$ cat src/rtl/shift_sequencer.sv
// shift_sequencer: two-requester round-robin controller for the 4-bit shift
// register. It accepts one command at a time, then issues `cnt` single-cycle
// shift pulses, each separated by GAP idle cycles. It ends every command with a
// one-cycle done pulse that carries the owner id and an abort flag.
module shift_sequencer #(
    parameter int CNT_W = 3,
    parameter int GAP   = 0
) (
    input  logic               clk,
    input  logic               rst,
    input  logic [1:0]         req_valid,
    input  logic [1:0]         req_dir,
    input  logic [2*CNT_W-1:0] req_cnt,
    output logic [1:0]         req_ready,
    input  logic               abort,
    output logic               shift_left,
    output logic               shift_right,
    output logic               busy,
    output logic               done,
    output logic               done_id,
    output logic               done_aborted
);

    typedef enum logic [1:0] {
        S_IDLE,
        S_SHIFT,
        S_GAP,
        S_DONE
    } state_t;

    state_t           state;
    logic             rr_ptr;
    logic             dir;
    logic             owner;
    logic             aborted;
    logic [CNT_W-1:0] remaining;
    logic [3:0]       gap_cnt;

    logic             grant_any;
    logic             grant_id;
    logic [CNT_W-1:0] grant_cnt;

    // Pick the winning requester. rr_ptr breaks ties only when both requesters are valid.
    always_comb begin
        grant_any = |req_valid;
        grant_id  = (&req_valid) ? rr_ptr : req_valid[1];
        grant_cnt = grant_id ? req_cnt[2*CNT_W-1:CNT_W] : req_cnt[CNT_W-1:0];
        req_ready = 2'b00;
        if (state == S_IDLE && !rst && grant_any) begin
            req_ready = grant_id ? 2'b10 : 2'b01;
        end
    end

    // Command sequencing: accept, pulse/gap loop, then a done cycle that hands priority to the other requester.
    always_ff @(posedge clk) begin
        if (rst) begin
            state     <= S_IDLE;
            rr_ptr    <= 1'b0;
            remaining <= '0;
            gap_cnt   <= 4'd0;
            dir       <= 1'b0;
            owner     <= 1'b0;
            aborted   <= 1'b0;
        end else begin
            unique case (state)
                S_IDLE: begin
                    if (grant_any) begin
                        dir     <= req_dir[grant_id];
                        owner   <= grant_id;
                        aborted <= 1'b0;
                        if (grant_cnt == '0) begin
                            state <= S_DONE;
                        end else begin
                            remaining <= grant_cnt;
                            state     <= S_SHIFT;
                        end
                    end
                end
                S_SHIFT: begin
                    if (abort) begin
                        aborted <= 1'b1;
                        state   <= S_DONE;
                    end else begin
                        remaining <= remaining - CNT_W'(1);
                        if (remaining == CNT_W'(1)) begin
                            state <= S_DONE;
                        end else if (GAP > 0) begin
                            gap_cnt <= 4'(GAP);
                            state   <= S_GAP;
                        end
                    end
                end
                S_GAP: begin
                    if (abort) begin
                        aborted <= 1'b1;
                        state   <= S_DONE;
                    end else begin
                        gap_cnt <= gap_cnt - 4'd1;
                        if (gap_cnt == 4'd1) begin
                            state <= S_SHIFT;
                        end
                    end
                end
                S_DONE: begin
                    rr_ptr <= ~owner;
                    state  <= S_IDLE;
                end
                default: state <= S_IDLE;
            endcase
        end
    end

    // Output decode. An abort raised during a SHIFT cycle suppresses the pulse in that same cycle.
    always_comb begin
        shift_left   = (state == S_SHIFT) && !abort && !dir;
        shift_right  = (state == S_SHIFT) && !abort && dir;
        busy         = (state != S_IDLE);
        done         = (state == S_DONE);
        done_id      = (state == S_DONE) && owner;
        done_aborted = (state == S_DONE) && aborted;
    end

endmodule
$ cat config.mk
export PLATFORM = asap7
export DESIGN_NAME = shift_sequencer
export DESIGN_NICKNAME = d
export VERILOG_FILES = /design/src/rtl/shift_sequencer.sv
export SDC_FILE = /design/constraint.sdc
export NUM_CORES = 1
export LEC_CHECK = 0
export BUFFER_PORTS_ARGS = -buffer_cell BUFx2_ASAP7_75t_R
export CAP_MARGIN = 15
export CORE_MARGIN = 1.5
export CORE_UTILIZATION = 50
export CORNER = BC
export CTS_BUF_LIST = BUFx8_ASAP7_75t_R
export DETAILED_ROUTE_END_ITERATION = 16
export MAX_ROUTING_LAYER = M5
export PLACE_DENSITY = 0.75
export SLEW_MARGIN = 10
export SYNTH_ARGS = -nofsm -noshare
export SYNTH_HDL_FRONTEND = slang
export SYNTH_SLANG_ARGS = --single-unit
$ cat constraint.sdc
# times in ps, capacitances in fF
create_clock -name clk -period 260 [get_ports clk]
set_clock_uncertainty 15 [all_clocks]
set_input_delay 39 -clock clk [delete_from_list [all_inputs] [get_ports clk]]
set_output_delay 39 -clock clk [all_outputs]
set_load 1 [all_outputs]
# Yosys cells after proc, flatten, opt, wreduce, memory -nomap -nowiden
# Index checks and enable logic that the tools add are counted.
# op_classes
order_cmp	1
n_addsub	2
bitwise_logic	2
muxes	20
eq_ne	11
n_reduce_logical	23
# ops
op	n
$mux W2	8
$mux W3	4
$pmux W2 S4	1
$logic_and A1 B1 Y1	7
$ne A2 B2 Y1 const B	3
$ne A3 B3 Y1 const B	2
$pmux W3 S2	1
$reduce_and A2 Y1	3
$reduce_and A3 Y1	2
$reduce_bool A2 Y1	3
$mux W1	5
$eq A2 B2 Y1 const B	2
$eq A4 B1 Y1 const B	1
$reduce_and A4 Y1	1
$reduce_or A2 Y1	2
$sub A4 B1 Y4 const B	1
$eq A3 B1 Y1 const B	1
$logic_not A1 Y1	3
$logic_not A3 Y1	1
$sub A3 B1 Y3 const B	1
$eq A2 B1 Y1 const B	1
$logic_not A2 Y1	1
$lt A1 B2 Y1 const B	1
$ne A2 B1 Y1 const B	1
2 further kinds	3
# totals
register_bits	13
out_inout_bits	8
in_bits	13
word_cells	66

# Depth between registers and ports, before layout
# depth
ltp_word	7
mapped_depth	7
mapped_depth_nobuf	5

# Least setup slack after synthesis
# OpenSTA, ideal clock, no wires.
# synth_path
kind	input to register
start	in req_valid[1]
end	reg remaining[0]
t_arrival_ps	157.7
required_ps	230.1
path_slack_ps	72.4
n_path_buf	2
cell_stages	7
setup_time_ps	14.9
path_cell_list	BUFx3 > OA211x2 > BUFx6f > AO31x2 > AND3x1 > OA21x2 > OR3x2
# synth_via
elab_chain_len	6
word_cells_on_any_way	11
classes_between	eq/ne: 2; mux: 5; reduce/logical: 4
# synth_lines
element	line_no	rtl
start, declared	11	input logic [1:0] req_valid,
$reduce_and A2 Y1	46	grant_id = (&req_valid) ? rr_ptr : req_valid[1];
$mux W1	46	
$mux W3	47	grant_cnt = grant_id ? req_cnt[2*CNT_W-1:CNT_W] : req_cnt[CNT_W-1:0];
$logic_not A3 Y1 / $mux W3 (equally long branches)	71	if (grant_cnt == '0) begin
$ne A2 B2 Y1 (no line) / $mux W3 (equally long branches)	n/a	
$reduce_and A4 Y1 (no line) / $pmux W3 S2 (equally long branches)	n/a	
end signal, assigned	74	remaining <= grant_cnt;
end signal, assigned	84	remaining <= remaining - CNT_W'(1);
end, declared	36	logic [CNT_W-1:0] remaining;
# Several ways; a longest one is shown, not always the timed one. The select of a mux whose other input is x is not followed.
# A chain may end at the register's enable or synchronous reset.

# Worst setup path in the final report
# layout_path
start	reg state[0]
end	out shift_right
# layout_via
elab_chain_len	3
# layout_lines
element	line_no	rtl
start, declared	31	state_t state;
start signal, assigned	57	state <= S_IDLE;
start signal, assigned	72	state <= S_DONE;
start signal, assigned	75	state <= S_SHIFT;
$eq A2 B1 Y1	116	shift_right = (state == S_SHIFT) && !abort && dir;
$logic_and A1 B1 Y1 (2 in series)	116	
end, declared	17	output logic shift_right,
# Every way passes these cells.

==> impl_metrics.py <==
metrics = {
    "critical_path": {
        "cp_num_cells": 5,
        "worst-path-buf-inv": 3,
        "cp_max_fo": 8,
        "worstSetupPathType": "reg -> out",
        "crit_chain": "INVx1 -> NAND2x1 -> OR3x1 -> INVx1 -> BUFx2",
        "worst_path_most_repeated_cell": "INVx1",
        "crit_path_end_kind": "output pin",
        "timing.rr.start": "state[1]",
        "worstPathArrival_ps": 188,
        "critPathMaxStageDelay_ps": 54,
        "crit_end": "shift_right",
        "r2r_end": "gap_cnt[3]",
        "slowest_stage": "DFFHQNx1",
        "start_kind": "flip-flop",
        "cp.required_ps": 206,
        "cp-startpoint": "state[0]",
        "reg2reg_depth": 5,
        "cp_top_family": "flip-flops",
        "r2r_setup_slack_ps": 53,
    },
    "cts": {
        "htree_levels": 1,
        "postCtsSetupRepairBufs": 0,
        "clk_latency_ps": 33,
        "clock_sinks": 13,
        "path_clk_slew_ps": 10,
        "cts_tree": "built",
        "clk_path_buf_depth": 2,
        "cts-root-buf": "BUFx8",
        "cts_buffers": 3,
        "ctsResizeCount": 0,
        "postCtsHoldBufs": 0,
    },
    "place": {
        "dp_hpwl_um": 199,
        "place_area_um2": 14.4,
        "port_buffers": 20,
        "gp_congestion": 0.531,
    },
    "final_layout": {
        "register_area_um2": 3.79,
        "drive_above_1_share": 0.377,
        "multi_input_area_um2": 7.65,
        "area_delta_synth_final_pct": 19.1,
        "n_antenna_cell": 0,
        "fill_cells": 124,
        "fin_nets": 136,
        "fin_util": 0.621,
        "postLayoutCellArea_um2": 15.0,
    },
    "synth": {
        "yosys.area.top_type": "DFFHQNx1",
        "yosys.area.top_type_share": 0.301,
        "yosysSeqAreaShare": 0.301,
        "synthXorXnorAreaFrac": 0.0255,
        "yosys_most_used_dff": "DFFHQNx1",
        "yosysUniqueCellTypes": 25,
        "synth_comb_area_leader": "compound AO/OA/AOI/OAI gates",
        "synth.avg_cell_area_um2": 0.121,
        "yosysMostFrequentCell": "DFFHQNx1",
        "yosys-top-cells-area": "DFFHQNx1 30%, AO21x1 8.3%, AND3x1 6.3%",
        "yosysWarningCount": 1,
        "synth_simple_gate_area_frac": 0.280,
        "synth_compound_area_frac": 0.302,
        "synth_area_um2": 12.6,
        "yosys.area_share.adder": 0,
        "syn_nets": 117,
        "synthCells": 104,
        "ys_ff_latch": 13,
        "netlist_top_cells_count": "13 x DFFHQNx1, 12 x AO21x1, 11 x INVx1",
        "async_flop_share": 0,
    },
    "drt": {
        "postRouteAntennaNets": 0,
        "drt_iter0_drc": 31,
        "finalWirelength_um": 255,
        "wl_per_cell_um": 1.61,
        "routed_via_density": 6.32,
        "firstDrtPassIters": 2,
        "vias": 999,
        "drc": 0,
    },
    "die": {
        "num_io_pins": 21,
        "core_um2": 24.1,
        "fp-row-count": 18,
        "die_h_um": 8.02,
        "die_x_um": 8.02,
        "start_util": 0.522,
        "die_area_um2": 64.3,
    },
    "power": {
        "peakVddDrop_mv": 6.20,
        "power_mw": 0.284,
        "powerDensity_mw_per_mm2": 18900,
        "leakagePower_nw": 8.71,
    },
    "grt": {
        "track_usage": 0.0649,
        "grt_overflow": 0,
        "grt_pass1_vias": 998,
        "grt_pass1_wl_um": 419,
        "grt_max_degree": 13,
    },
    "timing": {
        "finalMaxSlewViolations": 0,
        "fin_crit_ps": 242,
        "hold_violations": 0,
        "tightest_slew_ps": 58.9,
        "slew-limit-headroom": 0.816,
        "timing.final.crit_share": 0.932,
        "fmax_ghz": 4.13,
        "grt_setup_unrepaired": "no",
        "tns_ps": 0,
        "setup_viol": 0,
    },
    "worst_hold_path": {
        "hp-class": "in -> reg",
        "holdCritStartpoint": "rst",
    },
    "job": {
        "cap_violations": 0,
    },
    "outcome": {
        "outcome": "completed",
    },
}
[worst reg2reg max path: cells and delay by family, from the launching register on]
kind	cells	stage delay [ps]
xor+xnor	1	23
buf+inv	1	28
flops	1	58
simple gates	3	76
[registers in the layout (all words and copies together) (netlist names)]
name and count:
rr_ptr 1, aborted 1, state 2, dir 1
owner 1, gap_cnt 4, remaining 3
[logic make-up after synthesis]
family,after synthesis
simple gates,39
compound gates,33
buf+inv,17
flops,13
xor+xnor,2
[metrics by stage]
stage                     worst slack [ps]  hold slack [ps]  std cells
after floorplan                       72.4             25.5        104
after global routing                  13.5             7.92        158
after detailed placement              51.7             27.0        154
after global placement                55.7             27.5        154
final                                 17.6             7.13        158
after CTS                             19.2             7.46        158
[per-layer routing]
| metal | vias up | global-route usage | wire length, um |
|---|---|---|---|
| M7 | - | - | 0 |
| M6 | 0 | - | 0 |
| M5 | 0 | 0.0347 | 20 |
| M4 | 19 | 0.0174 | 19 |
| M3 | 61 | 0.0929 | 125 |
| M2 | 517 | 0.101 | 90 |
| M1 | 402 | - | - |
[report_power, final]
group	total (mW)	switching, mW	internal (mW)
Sequential	0.109	0.0143	0.0952
Combinational	0.0929	0.0448	0.0481
Clock	0.0815	0.0285	0.0530
Total	0.284	0.0875	0.196
[final cells by class]
type / count / share of cell area
timing repair buffer: 20 / 0.0972
sequential: 13 / 0.253
inverter: 11 / 0.0321
tap: 36 / 0.0700
clock buffer: 3 / 0.0350
multi-input combinational: 74 / 0.510
clock inverter: 1 / 0.00292
[cell usage in the layout (no fill, tap or decap)]
cell type / netlist / layout
AOI211x1: 4 / 4
OR3x2: 1 / 1
XNOR2x2: 2 / 2
AND4x1: 3 / 3
DFFHQNx1: 13 / 13
INVx1: 11 / 12
NOR2x1: 4 / 4
OR2x2: 1 / 1
AND3x1: 9 / 9
AND2x2: 8 / 8
AO221x1: 1 / 1
AOI21x1: 4 / 4
AO21x1: 12 / 12
BUFx8: 0 / 3
OA21x2: 5 / 5
BUFx2: 2 / 20
OR5x1: 1 / 1
AO31x2: 1 / 1
OAI21x1: 1 / 1
AO32x1: 1 / 1
OR3x1: 5 / 5
AND4x2: 1 / 1
OA211x2: 4 / 4
NAND2x1: 6 / 6
[worst min-delay path by stage]
stage | to | cells after the start
finish | aborted | 2
global route | aborted | 2
CTS | rr_ptr | 2
detailed placement | aborted | 1
global placement | aborted | 1
floorplan | aborted | 1
Note: power is estimated with default switching activity, not from simulation.
